**src/rtl/cn_msg_expand_pkg.sv**
```systemverilog
// Shared defaults and types for the check-node message expander.
package cn_pkg;
  localparam int ABS_WID_DEF = 6;
  localparam int IDX_WID_DEF = 3;

  typedef enum logic {IDLE, BUSY} state_t;

  typedef struct packed {
    logic                   sign;
    logic [ABS_WID_DEF-1:0] mag;
  } msg_t;
endpackage

```
**src/rtl/cn_edge_mag.sv**
```systemverilog
// Per-edge magnitude: first minimum not owned by this edge, offset-reduced and clamped at 0.
module cn_edge_mag #(
  parameter int ABS_WID = 6,
  parameter int MIN_NUM = 3,
  parameter int IDX_WID = 3,
  parameter int OFFSET  = 0
) (
  input  logic [ABS_WID*MIN_NUM-1:0] min_i,
  input  logic [IDX_WID*MIN_NUM-1:0] idx_i,
  input  logic [IDX_WID-1:0]         edge_i,
  output logic [ABS_WID-1:0]         mag_o
);
  localparam logic [ABS_WID-1:0] OFF = ABS_WID'(OFFSET);

  logic [ABS_WID-1:0] sel;
  logic               found;

  always_comb begin
    // All-duplicate indices fall back to the last entry.
    sel   = min_i[ABS_WID*(MIN_NUM-1) +: ABS_WID];
    found = 1'b0;
    for (int k = 0; k < MIN_NUM; k++) begin
      if (!found && idx_i[IDX_WID*k +: IDX_WID] != edge_i) begin
        sel   = min_i[ABS_WID*k +: ABS_WID];
        found = 1'b1;
      end
    end
    mag_o = (int'(sel) > OFFSET) ? sel - OFF : '0;
  end
endmodule

```
**src/rtl/cn_msg_expand.sv**
```systemverilog
// Expands one compressed check-node record into DEG serial signed check-to-variable messages.
module cn_msg_expand import cn_pkg::*; #(
  parameter int ABS_WID = ABS_WID_DEF,
  parameter int MIN_NUM = 3,
  parameter int IDX_WID = IDX_WID_DEF,
  parameter int DEG     = 4,
  parameter int OFFSET  = 0
) (
  input  logic                       i_clk,
  input  logic                       i_rst,
  input  logic                       i_valid,
  output logic                       o_ready,
  input  logic [ABS_WID*MIN_NUM-1:0] i_min,
  input  logic [IDX_WID*MIN_NUM-1:0] i_idx,
  input  logic [DEG-1:0]             i_sign,
  output logic                       o_valid,
  input  logic                       i_ready,
  output logic [ABS_WID:0]           o_msg,
  output logic [IDX_WID-1:0]         o_edge,
  output logic                       o_last
);
  state_t                     state_q, state_d;
  logic [IDX_WID-1:0]         cnt_q, cnt_d;
  logic [ABS_WID*MIN_NUM-1:0] min_q, min_d;
  logic [IDX_WID*MIN_NUM-1:0] idx_q, idx_d;
  logic [DEG-1:0]             sign_q, sign_d;
  logic                       prod_q, prod_d;
  logic [ABS_WID:0]           msg_q, msg_d;
  logic                       last_q, last_d;
  logic [ABS_WID-1:0]         mag_d;
  logic                       sgn_d;
  logic                       accept, adv;

  assign o_valid = (state_q == BUSY);
  assign o_last  = last_q & o_valid;
  assign o_ready = !i_rst && (state_q == IDLE || (o_last && i_ready));
  assign o_msg   = msg_q;
  assign o_edge  = cnt_q;
  assign accept  = i_valid & o_ready;
  assign adv     = o_valid & i_ready;

  always_comb begin
    state_d = state_q;
    cnt_d   = cnt_q;
    min_d   = min_q;
    idx_d   = idx_q;
    sign_d  = sign_q;
    prod_d  = prod_q;
    if (accept) begin
      state_d = BUSY;
      cnt_d   = '0;
      min_d   = i_min;
      idx_d   = i_idx;
      sign_d  = i_sign;
      prod_d  = ^i_sign;
    end else if (adv) begin
      if (last_q) state_d = IDLE;
      else        cnt_d   = cnt_q + 1'b1;
    end
  end

  // Message is computed from next-state values so it registers alongside the counter.
  cn_edge_mag #(
    .ABS_WID(ABS_WID), .MIN_NUM(MIN_NUM), .IDX_WID(IDX_WID), .OFFSET(OFFSET)
  ) u_mag (
    .min_i (min_d),
    .idx_i (idx_d),
    .edge_i(cnt_d),
    .mag_o (mag_d)
  );

  always_comb begin
    sgn_d = prod_d;
    for (int e = 0; e < DEG; e++)
      if (cnt_d == IDX_WID'(e)) sgn_d = prod_d ^ sign_d[e];
    msg_d  = {sgn_d, mag_d};
    last_d = (cnt_d == IDX_WID'(DEG-1));
  end

  always_ff @(posedge i_clk or posedge i_rst) begin
    if (i_rst) begin
      state_q <= IDLE;
      cnt_q   <= '0;
      min_q   <= '0;
      idx_q   <= '0;
      sign_q  <= '0;
      prod_q  <= 1'b0;
      msg_q   <= '0;
      last_q  <= 1'b0;
    end else begin
      state_q <= state_d;
      cnt_q   <= cnt_d;
      min_q   <= min_d;
      idx_q   <= idx_d;
      sign_q  <= sign_d;
      prod_q  <= prod_d;
      msg_q   <= msg_d;
      last_q  <= last_d;
    end
  end
endmodule

```
**config.mk**
```make
export PLATFORM = asap7
export DESIGN_NAME = cn_msg_expand
export DESIGN_NICKNAME = d
export VERILOG_FILES = /design/src/rtl/cn_msg_expand_pkg.sv /design/src/rtl/cn_edge_mag.sv /design/src/rtl/cn_msg_expand.sv
export SDC_FILE = /design/constraint.sdc
export NUM_CORES = 1
export LEC_CHECK = 0
export ABC_AREA = 1
export BUFFER_PORTS_ARGS = -buffer_cell BUFx2_ASAP7_75t_R
export CORE_MARGIN = 2
export CORE_UTILIZATION = 40
export CORNER = TC
export DETAILED_ROUTE_END_ITERATION = 7
export PLACE_DENSITY_LB_ADDON = 0.08
export SYNTH_ARGS = -nofsm -noshare
export SYNTH_HDL_FRONTEND = slang
export SYNTH_SLANG_ARGS = --single-unit
```
**constraint.sdc**
```tcl
# times in ps, capacitances in fF
create_clock -name i_clk -period 830 [get_ports i_clk]
set_clock_uncertainty 20 [all_clocks]
set_input_delay 41.5 -clock i_clk [delete_from_list [all_inputs] [get_ports i_clk]]
set_output_delay 41.5 -clock i_clk [all_outputs]
set_load 5 [all_outputs]
```
# Word-level counts from Yosys, hierarchy flattened
# Index checks and enable logic that the tools add are counted.
# totals
reg_bits	44
inputBits	35
output_inout_bits	13
# op_classes
n_addsub	1
n_lt_le_gt_ge	1
n_eq_ne	6
mux	20
n_bitwise	8
reduce_logical	13
# ops
operator	n
$mux 6	4
$mux 18	1
$mux 1	10
$mux 3	3
$mux 9	1
$ne 3x3->1	3
$eq 3x2->1 const B	2
$gt 6x1->1 const B	1
$logic_and 1x1->1	4
$mux 4	1
$reduce_bool 2->1	2
$reduce_xor 4->1	1
$xor 1x1->1	4
$add 3x1->3 const B	1
$and 1x1->1	3
$eq 3x1->1 const B	1
$logic_not 1->1	3
$logic_not 3->1	1
$reduce_and 2->1	1
$logic_or 1x1->1	1
$not 1->1	1

# Longest topological paths before layout
# Gate-level depths: netlist of the first run.
# logic_depth
ltp_word	16
depth_mapped	12
depth_no_buf	12

# Modules after synthesis
# From an unflattened synthesis of the first run, not the netlist that was laid out.
# hier_totals
cells_unflattened	225
area_unflattened_um2	35.284
# by_module_without_submodules
mod	instances	cells_each	area_per_inst_um2
cn_msg_expand	1	169	28.329
cn_edge_mag	1	56	6.955

# Least setup slack after synthesis of the first run
# Ideal clock, no wire load.
# synth_path
kind	register to register
from	register state_q, in the netlist o_valid
to	register msg_q[0], in the netlist o_msg[0]
setup_time_ps	22.2
t_arrival_ps	340.3
required_ps	787.8
path_slack_ps	447.5
stages_incl_launch_ff	12
synth_period_minus_slack_ps	382.5
cell_sequence	DFFASRHQNx1 > INVx3 > OAI21x1 > NAND3x2 > BUFx6f > NAND2x1 > OA21x2 > XOR2x2 > NAND2x2 > INVx2 > AOI21x1 > NAND2x1
# synth_via
elab_chain_len	16
elab_cells_between_ends	25
cone_classes	1 x order compare; 3 x eq/ne; 10 x mux; 4 x bitwise; 7 x reduce/logical
# synth_lines
item	line	rtl
from (decl)	cn_msg_expand.sv:22	state_t state_q, state_d;
from (signal assigned)	cn_msg_expand.sv:91	state_q <= state_d;
$and 1x1->1	cn_msg_expand.sv:35	assign o_last = last_q & o_valid;
$logic_and 1x1->1	cn_msg_expand.sv:36	assign o_ready = !i_rst && (state_q == IDLE || (o_last && i_ready));
$logic_or 1x1->1	cn_msg_expand.sv:36	
$logic_and 1x1->1	cn_msg_expand.sv:36	
$and 1x1->1	cn_msg_expand.sv:39	assign accept = i_valid & o_ready;
$mux 9 / $mux 3 (equally long branches)	cn_msg_expand.sv:49	if (accept) begin
$ne 3x3->1	cn_edge_mag.sv:23	if (!found && idx_i[IDX_WID*k +: IDX_WID] != edge_i) begin
$mux 1	cn_edge_mag.sv:23	
$logic_not 1->1	cn_edge_mag.sv:23	
$logic_and 1x1->1	cn_edge_mag.sv:23	
$mux 1	cn_edge_mag.sv:23	
$logic_not 1->1	cn_edge_mag.sv:23	
$logic_and 1x1->1	cn_edge_mag.sv:23	
$mux 6 (*)	cn_edge_mag.sv:23	
$gt 6x1->1	cn_edge_mag.sv:28	mag_o = (int'(sel) > OFFSET) ? sel - OFF : '0;
$mux 6 (*)	cn_edge_mag.sv:28	
net mag_d[0]	cn_msg_expand.sv:30	logic [ABS_WID-1:0] mag_d;
to (signal assigned)	cn_msg_expand.sv:97	msg_q <= msg_d;
to (decl)	cn_msg_expand.sv:28	logic [ABS_WID:0] msg_q, msg_d;
# Mark *: on every way through the listed nets, which the timed path passes. The rest lies on a longest branch.
# A chain may end at the register's enable or synchronous reset.

# Final worst setup path of the first run
# layout_path
from	register last_q
to	register msg_q[2], in the netlist o_msg[2]
# layout_via
elab_chain_len	16
elab_cells_between_ends	24
cone_classes	1 x order compare; 3 x eq/ne; 11 x mux; 2 x bitwise; 7 x reduce/logical
# layout_lines
item	line	rtl
from (decl)	cn_msg_expand.sv:29	logic last_q, last_d;
from (signal assigned)	cn_msg_expand.sv:98	last_q <= last_d;
$and 1x1->1	cn_msg_expand.sv:35	
$logic_and 1x1->1	cn_msg_expand.sv:36	
$logic_or 1x1->1	cn_msg_expand.sv:36	
$logic_and 1x1->1	cn_msg_expand.sv:36	
$and 1x1->1	cn_msg_expand.sv:39	
$mux 3 (*)	cn_msg_expand.sv:49	
net cnt_d[0]	cn_msg_expand.sv:23	logic [IDX_WID-1:0] cnt_q, cnt_d;
$ne 3x3->1	cn_edge_mag.sv:23	
(+2 left out)	-	
$logic_and 1x1->1	cn_edge_mag.sv:23	
$mux 1	cn_edge_mag.sv:23	
$logic_not 1->1	cn_edge_mag.sv:23	
$logic_and 1x1->1	cn_edge_mag.sv:23	
$mux 6 (*)	cn_edge_mag.sv:23	
$gt 6x1->1	cn_edge_mag.sv:28	
$mux 6 (*)	cn_edge_mag.sv:28	
net mag_d[2]	cn_msg_expand.sv:30	
# Marks and branches as above.

==> results of run 1 <==
## routing by layer
layer,vias up,global-route usage
M7,-,0
M6,0,0
M5,0,0.0179
M4,30,0.0150
M3,71,0.0799
M2,1239,0.103
M1,919,-
## cell families after synthesis
logic type,synth area share
and+or+nand+nor,0.266
AOI/OAI and AO/OA,0.162
buffers and inverters,0.0705
DFF,0.458
xor gates and xnor gates,0.0426
other,0.00129
## sequential cells by signal, summed over array words and instances (netlist names)
| signal | count |
|---|---|
| min_q | 18 |
| o_msg | 7 |
| idx_q | 6 |
| sign_q | 4 |
| o_edge | 3 |
| last_q | 1 |
| o_valid | 1 |
| prod_q | 1 |
## per-stage QoR
step | instance area (um^2) | setup WS [ps]
floorplan | 35.7 | 448
global placement | 40.3 | 303
detailed placement | 40.3 | 297
CTS | 43.3 | 331
global route | 43.7 | 306
finish | 43.7 | 334
## final timing paths
| path | from | to | slack, ps | depth (start not counted) |
|---|---|---|---|---|
| setup / recovery | last_q | o_msg[2] | 334 | 11 |
| hold / removal | i_min[11] | min_q[11] | 4 | 3 |
| setup reg to reg | last_q | o_msg[2] | 334 | 11 |
| hold reg to reg | sign_q[2] | sign_q[2] | 34 | 1 |
| max in group asynchronous | i_rst | min_q[5] | 733 | 2 |
| min in group asynchronous | i_rst | o_valid | 7 | 2 |
## area by class of cell
type                    count  area share
multi-input cells         145       0.365
flip-flops and latches     41       0.356
repair buffers             79       0.132
well taps                  66      0.0441
inverters                  41      0.0424
tie cells                  41      0.0411
clock buffers               7      0.0177
clock inverters             1     0.00200
## worst max-delay path: cells and delay by family, from the launching register on
family | cells | cell delay [ps]
flops | 1 | 84
simple gates | 9 | 301
compound gates | 2 | 65
## cell usage in the layout (no fill, tap or decap), types with 4 or more instances in the layout
cell / Yosys / final
NAND2x1: 36 / 36
NOR2x1: 22 / 22
TIEHIx1: 1 / 41
INVx1: 38 / 38
AOI21x1: 18 / 18
AND2x2: 4 / 4
BUFx2: 4 / 84
NOR2x2: 6 / 6
AO21x1: 9 / 9
OA21x2: 14 / 14
NAND3x1: 4 / 4
XOR2x2: 9 / 9
OAI21x1: 10 / 10
DFFASRHQNx1: 41 / 41
NOR3x1: 8 / 8
## power by group
part           leakage, nW  switching, mW  internal [mW]  total [mW]
clock                 1.06         0.0199         0.0168      0.0367
combinational         18.3          0.130         0.0749       0.205
sequential            7.11         0.0124         0.0989       0.111
==> impl_metrics.py, run 1 <==
metrics = {
    "route": {
        "wl_m2_um": 280,
        "via_per_inst": 5.37,
        "dr_wl_m4_um": 31,
        "via_count": 2259,
        "wire_per_inst_um": 1.45,
        "ant_nets": 0,
        "drt_iter0_drc": 46,
        "drc": 0,
        "dr_wl_m3_um": 269,
        "highest_layer": "M5",
        "firstDrtPassIters": 2,
        "wl_um": 611,
    },
    "worst_setup_path": {
        "criticalPathCategory": "reg2reg",
        "crit_chain": "OAI21x1 > NAND2x1 > NOR2x2 > NOR2x2 > OAI21x1 > NAND2x1 > NAND2x2 > NOR2x2 > NOR2x2 > NAND2x1 > NAND2x1",
        "required_ps": 847,
        "critPathMaxFanout": 45,
        "max_stage_delay_ps": 100,
        "end_kind": "flip-flop",
        "cp_data_arrival_time_ps": 513,
        "cp-start-kind": "flip-flop",
        "cp_slowest_cell": "NOR2x2",
    },
    "hold_path": {
        "hold_path_class": "in2reg",
    },
    "yosys": {
        "synth-seq-cells": 41,
        "synthArstFlopShare": 1.00,
        "synth_top_area_cell": "DFFASRHQNx1",
        "synth_top_area_frac": 0.458,
        "yosysSeqAreaShare": 0.458,
        "synth_ff_type": "DFFASRHQNx1",
        "syn_inst": 234,
        "yosys-top-cells-area": "DFFASRHQNx1 (46%), NAND2x1 (9.3%), AOI21x1 (6.2%)",
        "syn-cell-area_um2": 33.9,
        "synth_commonest_cells": "DFFASRHQNx1 (41), INVx1 (38), NAND2x1 (36)",
        "synth_warnings": 1,
        "synth_most_common_cell": "DFFASRHQNx1",
        "synthDistinctLibCells": 22,
        "syn_area_per_cell_um2": 0.145,
    },
    "placement": {
        "hpwl_um": 447,
        "placedCellCount": 378,
        "gp_congestion": 0.533,
        "portBuffers": 44,
    },
    "floorplanning": {
        "initial_utilization": 0.417,
        "core.rowCount": 33,
        "core_area_um2": 81.3,
        "fp.dieW_um": 13.2,
        "num_io_pins": 48,
        "die_h_um": 13.2,
        "die-area_um2": 174,
    },
    "cts": {
        "clock_latency_ps": 55,
        "hold_buffers": 30,
        "path_clk_slew_ps": 39,
        "cts_htree_levels": 2,
        "clk_path_buf_depth": 2,
        "numCtsBuffers": 5,
        "cts_setup_buffers": 0,
        "cts-root-buf": "BUFx2",
        "cts.repair.resized": 0,
        "cts_tree": "built",
        "cts_sinks": 41,
    },
    "timing": {
        "worst_slew_pin_slew_ps": 213,
        "holdWs_ps": 3.83,
        "tns_ps": 0,
        "final.min_clock_period_ps": 496,
        "period_share": 0.598,
        "finalHoldViolCount": 0,
        "rsz0062_at_grt": "false",
        "slew_headroom": 0.335,
        "final_max_slew_viol_count": 0,
        "max_freq_mhz": 2020,
        "setup_viol": 0,
    },
    "power": {
        "peakVddDrop_mv": 1.94,
        "p_leak_nw": 26.4,
        "power_uw": 353,
        "powerDensity_mw_per_mm2": 8080,
    },
    "global_route": {
        "grt_pass1_wl_um": 1030,
        "grt_max_degree": 46,
        "grt_overflow": 0,
        "grtUsageTotal": 0.0441,
        "grt_pass1_vias": 2160,
    },
    "finish": {
        "final_layout_size_suffix_gt1_frac": 0.355,
        "ff_latch_area_um2": 15.5,
        "multi_input_area_um2": 15.9,
        "syn2layout_area_growth_pct": 28.8,
        "antenna_cells": 0,
        "layout.nets": 389,
        "final_util": 0.537,
        "fin_cells": 421,
        "fillers": 473,
    },
    "run": {
        "drv_cap": 0,
    },
    "run_status": {
        "status": "finished, final reports clean",
    },
}
Power figures use the tool's default switching activity.
==> run 2, diff against run 1 <==
--- a/config.mk
+++ b/config.mk
@@ -5,7 +5,7 @@
 export SDC_FILE = /design/constraint.sdc
 export NUM_CORES = 1
 export LEC_CHECK = 0
-export ABC_AREA = 1
+export ABC_AREA = 0
 export BUFFER_PORTS_ARGS = -buffer_cell BUFx2_ASAP7_75t_R
 export CORE_MARGIN = 2
 export CORE_UTILIZATION = 40
==> constraint.sdc (replaced) <==
# times in ps, capacitances in fF
create_clock -name i_clk -period 409 [get_ports i_clk]
set_clock_uncertainty 20 [all_clocks]
set_input_delay 20.45 -clock i_clk [delete_from_list [all_inputs] [get_ports i_clk]]
set_output_delay 20.45 -clock i_clk [all_outputs]
set_load 5 [all_outputs]
==> impl_metrics.py, run 2 <==
metrics = {
    "cts": {
        "cts_tree": "built",
        "hold_buffers": 85,
        "cts.repair.resized": 0,
        "cts-root-buf": "BUFx2",
        "cts_sinks": 41,
        "path_clk_slew_ps": 39,
        "numCtsBuffers": 5,
        "cts_htree_levels": 2,
        "clock_latency_ps": 55,
        "clk_path_buf_depth": 2,
        "cts_setup_buffers": 0,
    },
    "yosys": {
        "synth_warnings": 1,
        "syn_inst": 209,
        "synth_most_common_cell": "DFFASRHQNx1",
        "synthArstFlopShare": 1.00,
        "syn-cell-area_um2": 32.6,
        "yosys-top-cells-area": "DFFASRHQNx1 (48%), AO21x1 (9.4%), NOR2x1 (5.6%)",
        "synth_commonest_cells": "DFFASRHQNx1 (41), AO21x1 (35), NOR2x1 (21)",
        "synth_top_area_cell": "DFFASRHQNx1",
        "synth-seq-cells": 41,
        "yosysSeqAreaShare": 0.477,
        "syn_area_per_cell_um2": 0.156,
        "synth_ff_type": "DFFASRHQNx1",
        "synthDistinctLibCells": 38,
        "synth_top_area_frac": 0.477,
    },
    "floorplanning": {
        "core_area_um2": 77.4,
        "num_io_pins": 48,
        "fp.dieW_um": 13.0,
        "die-area_um2": 170,
        "die_h_um": 13.0,
        "core.rowCount": 32,
        "initial_utilization": 0.421,
    },
    "finish": {
        "mostFrequentLayoutCells": "BUFx2 (135), DFFASRHQNx1 (41), TIEHIx1 (41), AO21x1 (35), NOR2x1 (21)",
        "syn2layout_area_growth_pct": 41.2,
        "final_layout_size_suffix_gt1_frac": 0.492,
        "layout.nets": 418,
        "top_register": "min_q",
        "antenna_cells": 0,
        "fin_cells": 448,
        "largest_register_ffs": 18,
        "final_common_cell": "BUFx2",
        "fillers": 460,
        "ff_latch_area_um2": 15.5,
        "multi_input_area_um2": 15.0,
    },
    "route": {
        "dr_wl_m4_um": 47,
        "ant_nets": 0,
        "wire_per_inst_um": 1.54,
        "dr_wl_m3_um": 345,
        "via_count": 2472,
        "wl_m2_um": 265,
        "firstDrtPassIters": 2,
        "highest_layer": "M5",
        "drt_iter0_drc": 113,
        "wl_um": 691,
        "drc": 0,
        "via_per_inst": 5.52,
    },
    "timing": {
        "max_freq_mhz": 2620,
        "worst_slew_pin_slew_ps": 126,
        "fin_ws_ps": 26.6,
        "finalHoldViolCount": 0,
        "slew_headroom": 0.605,
        "period_share": 0.935,
        "rsz0062_at_grt": "false",
        "setup_viol": 0,
        "tns_ps": 0,
        "final_max_slew_viol_count": 0,
        "final.min_clock_period_ps": 382,
    },
    "hold_path": {
        "hold_depth": 5,
        "hold_path_class": "in2reg",
        "hold_start": "i_ready",
        "hold_end": "o_edge[0]",
    },
    "worst_setup_path": {
        "required_ps": 429,
        "criticalPathCategory": "reg2reg",
        "cp_data_arrival_time_ps": 402,
        "end_kind": "flip-flop",
        "reg2reg_slack_ps": 27,
        "r2r_cells": 7,
        "critPathMaxFanout": 14,
        "r2r-end": "o_msg[5]",
        "rr_startpoint": "last_q",
        "cp-start-kind": "flip-flop",
    },
    "placement": {
        "placedCellCount": 354,
        "hpwl_um": 499,
        "place_ws_ps": 34.2,
        "portBuffers": 44,
        "gp_congestion": 0.526,
    },
    "global_route": {
        "grt_pass1_vias": 2465,
        "grt_pass1_wl_um": 1140,
        "grtUsageTotal": 0.0516,
        "grt_overflow": 0,
        "grt_max_degree": 41,
    },
    "power": {
        "peakVddDrop_mv": 4.19,
        "power_uw": 803,
        "p_leak_nw": 29.7,
        "powerDensity_mw_per_mm2": 17500,
    },
    "run": {
        "drv_cap": 0,
    },
    "run_status": {
        "status": "finished, final reports clean",
    },
}
[run 2: cell families (layout without fill, tap and decap cells)]
| group | after synthesis | after routing | synth area share |
|---|---|---|---|
| buffers and inverters | 30 | 165 | 0.0600 |
| flip-flops | 41 | 41 | 0.477 |
| XOR/XNOR | 10 | 10 | 0.0515 |
| AND/OR/NAND/NOR | 61 | 61 | 0.183 |
| AO/OA/AOI/OAI | 66 | 66 | 0.227 |
| other | 1 | 41 | 0.00134 |
[run 2: layout make-up]
type                       count  area share
clock inverter                 2     0.00349
tie                           41      0.0390
tap                           64      0.0406
clock buffer                   6      0.0117
timing repair buffer         134       0.214
multi-input combinational    137       0.327
inverter                      23      0.0266
sequential                    41       0.338
[run 2: worst max-delay path by stage]
stage / from / end / cells past startpoint
finish: last_q / o_msg[5] / 7
global route: last_q / o_msg[5] / 7
CTS: last_q / o_msg[5] / 7
detailed placement: last_q / o_msg[2] / 8
global placement: last_q / o_msg[2] / 8
floorplan: last_q / o_msg[0] / 9
[run 2: metal layers]
| metal | track usage | up-vias |
|---|---|---|
| M7 | 0 | - |
| M3 | 0.108 | 85 |
| M4 | 0.0202 | 27 |
| M2 | 0.103 | 1356 |
| M6 | 0 | 0 |
| M1 | - | 1004 |
| M5 | 0.0190 | 0 |
[run 2: per-stage QoR]
stage / hold slack, ps / utilization / cell area (um^2)
finish: 6.01 / 0.594 / 46.0
detailed placement: 5.24 / 0.504 / 39.0
CTS: 0.298 / 0.593 / 45.9
global route: 5.43 / 0.594 / 46.0
global placement: 5.32 / 0.504 / 39.0
floorplan: 6.71 / - / 34.3
[run 2: where the power goes]
group / leakage (nW) / internal [mW] / total, mW / switching [mW]
Sequential: 7.19 / 0.208 / 0.240 / 0.0323
Clock: 0.759 / 0.0229 / 0.0632 / 0.0403
Combinational: 21.7 / 0.245 / 0.499 / 0.254
[run 2: critical path, stage by stage, from the launching register on]
cell and delay (ps):
DFFASRHQNx1 87, INVx2 14, AO21x1 53, NAND2x2 57, AO21x2 37, XOR2x2 38
NOR2x2 28, AO31x2 28
==> run 3, diff against run 2 <==
--- a/config.mk
+++ b/config.mk
@@ -12,6 +12,7 @@
 export CORNER = TC
 export DETAILED_ROUTE_END_ITERATION = 7
 export PLACE_DENSITY_LB_ADDON = 0.08
+export RECOVER_POWER = 25
 export SYNTH_ARGS = -nofsm -noshare
 export SYNTH_HDL_FRONTEND = slang
 export SYNTH_SLANG_ARGS = --single-unit
==> impl_metrics.py, run 3 (synthesis gave the netlist of run 2 again) <==
metrics = {
    "floorplanning": {
        "core.rowCount": 32,
        "die-area_um2": 170,
        "fp.dieW_um": 13.0,
        "die_h_um": 13.0,
        "core_area_um2": 77.4,
        "num_io_pins": 48,
        "initial_utilization": 0.421,
    },
    "worst_setup_path": {
        "max_stage_delay_ps": 87,
        "critPathMaxFanout": 14,
        "required_ps": 429,
        "cp_data_arrival_time_ps": 403,
        "cp_slowest_cell": "DFFASRHQNx1",
        "cp-start-kind": "flip-flop",
        "criticalPathCategory": "reg2reg",
        "end_kind": "flip-flop",
        "crit_chain": "INVx2 > AO21x1 > NAND2x2 > AO21x2 > XOR2x2 > NOR2x2 > AO31x2",
    },
    "finish": {
        "final_common_cell": "BUFx2",
        "mostFrequentLayoutCells": "BUFx2 (136), DFFASRHQNx1 (41), TIEHIx1 (41), AO21x1 (35), NOR2x1 (21)",
        "antenna_cells": 0,
        "syn2layout_area_growth_pct": 41.0,
        "top_register": "min_q",
        "fin_cells": 448,
        "layout.nets": 418,
        "final_util": 0.593,
        "largest_register_ffs": 18,
        "final_layout_size_suffix_gt1_frac": 0.490,
    },
    "route": {
        "wl_m2_um": 255,
        "firstDrtPassIters": 2,
        "via_count": 2429,
        "drc": 0,
        "dr_wl_m4_um": 52,
        "wl_um": 688,
        "dr_wl_m3_um": 347,
        "ant_nets": 0,
        "via_per_inst": 5.42,
        "wire_per_inst_um": 1.54,
        "drt_iter0_drc": 102,
    },
    "timing": {
        "finalHoldViolCount": 0,
        "slew_headroom": 0.463,
        "worst_slew_pin_slew_ps": 172,
        "max_freq_mhz": 2610,
        "final.min_clock_period_ps": 383,
        "rsz0062_at_grt": "false",
        "final_max_slew_viol_count": 0,
        "period_share": 0.936,
        "tns_ps": 0,
        "setup_viol": 0,
    },
    "power": {
        "peakVddDrop_mv": 4.18,
        "power_switching_uw": 326,
        "power_frac_clock": 0.079,
        "powerDensity_mw_per_mm2": 17500,
        "switching_share": 0.407,
        "combPwrFrac": 0.622,
        "p_leak_nw": 29.6,
        "seqPwrFrac": 0.299,
        "p_int_uw": 476,
    },
    "global_route": {
        "grt_overflow": 0,
        "grtUsageTotal": 0.0516,
        "grt_pass1_vias": 2465,
        "grt_max_degree": 41,
        "grt_pass1_wl_um": 1140,
    },
    "cts": {
        "path_clk_slew_ps": 39,
        "clock_latency_ps": 55,
        "cts_setup_buffers": 0,
        "cts-root-buf": "BUFx2",
        "cts_htree_levels": 2,
        "cts_tree": "built",
        "cts_sinks": 41,
        "clk_path_buf_depth": 2,
        "cts.repair.resized": 0,
        "numCtsBuffers": 5,
    },
    "run_status": {
        "status": "finished, final reports clean",
    },
    "placement": {
        "gp_congestion": 0.526,
        "hpwl_um": 499,
        "portBuffers": 44,
        "placedCellCount": 354,
    },
    "run": {
        "drv_cap": 0,
    },
    "hold_path": {
        "hold_path_class": "in2reg",
    },
}
run 3: metal layers:
metal | global-route usage | share of wire | vias up
M7 | 0 | 0 | -
M6 | 0 | 0 | 0
M5 | 0.0190 | 0.048 | 0
M4 | 0.0202 | 0.076 | 27
M3 | 0.108 | 0.50 | 93
M2 | 0.103 | 0.37 | 1304
M1 | - | - | 1005
run 3: repair_timing:
item / in CTS / in global routing
endpoints found under the setup margin: 0 / 0
hold buffers: 85 / 1
endpoints found under the hold margin: 76 / 1
run 3: final timing paths:
kind	start	end	slack, ps	cells after the start
worst max-delay path	last_q	o_msg[3]	26	7
worst min-delay path	i_ready	o_edge[0]	5	5
worst max register to register	last_q	o_msg[3]	26	7
worst min register to register	prod_q	prod_q	47	2
max in group asynchronous	i_rst	min_q[17]	257	6
min in group asynchronous	i_rst	o_valid	22	6
run 3: power groups by stage:
stage	Sequential, mW	Combinational (mW)	Clock [mW]
3_3_place_gp	0.245	0.449	0
6_report	0.240	0.499	0.0631
5_1_grt	0.243	0.523	0.0682
4_1_cts	0.241	0.501	0.0651
2_1_floorplan	0.244	0.396	0
3_5_place_dp	0.245	0.451	0
run 3: worst max-delay path: cells and delay by family, from the launching register on:
family | cells | cell delay (ps)
xor gates and xnor gates | 1 | 38
AOI/OAI and AO/OA | 3 | 118
and+or+nand+nor | 2 | 84
buffers and inverters | 1 | 14
DFF | 1 | 87
run 3: per-stage QoR:
step	setup slack, ps	instance area (um^2)	total power [mW]	hold WS [ps]
finish	26.3	46.0	0.802	4.87
global route	10.7	46.0	0.834	5.43
CTS	27.0	45.9	0.807	0.298
detailed placement	34.2	39.0	0.696	5.24
global placement	35.6	39.0	0.694	5.32
floorplan	82.6	34.3	0.640	6.71
run 3: cell type report:
cell class | count | area (um^2)
Timing Repair Buffer | 134 | 9.81
Multi-Input combinational cell | 137 | 15.0
Fill cell | 458 | 31.5
Tie cell | 41 | 1.79
Inverter | 23 | 1.20
Clock buffer | 6 | 0.539
Clock inverter | 2 | 0.160
Tap cell | 64 | 1.87
Sequential cell | 41 | 15.5
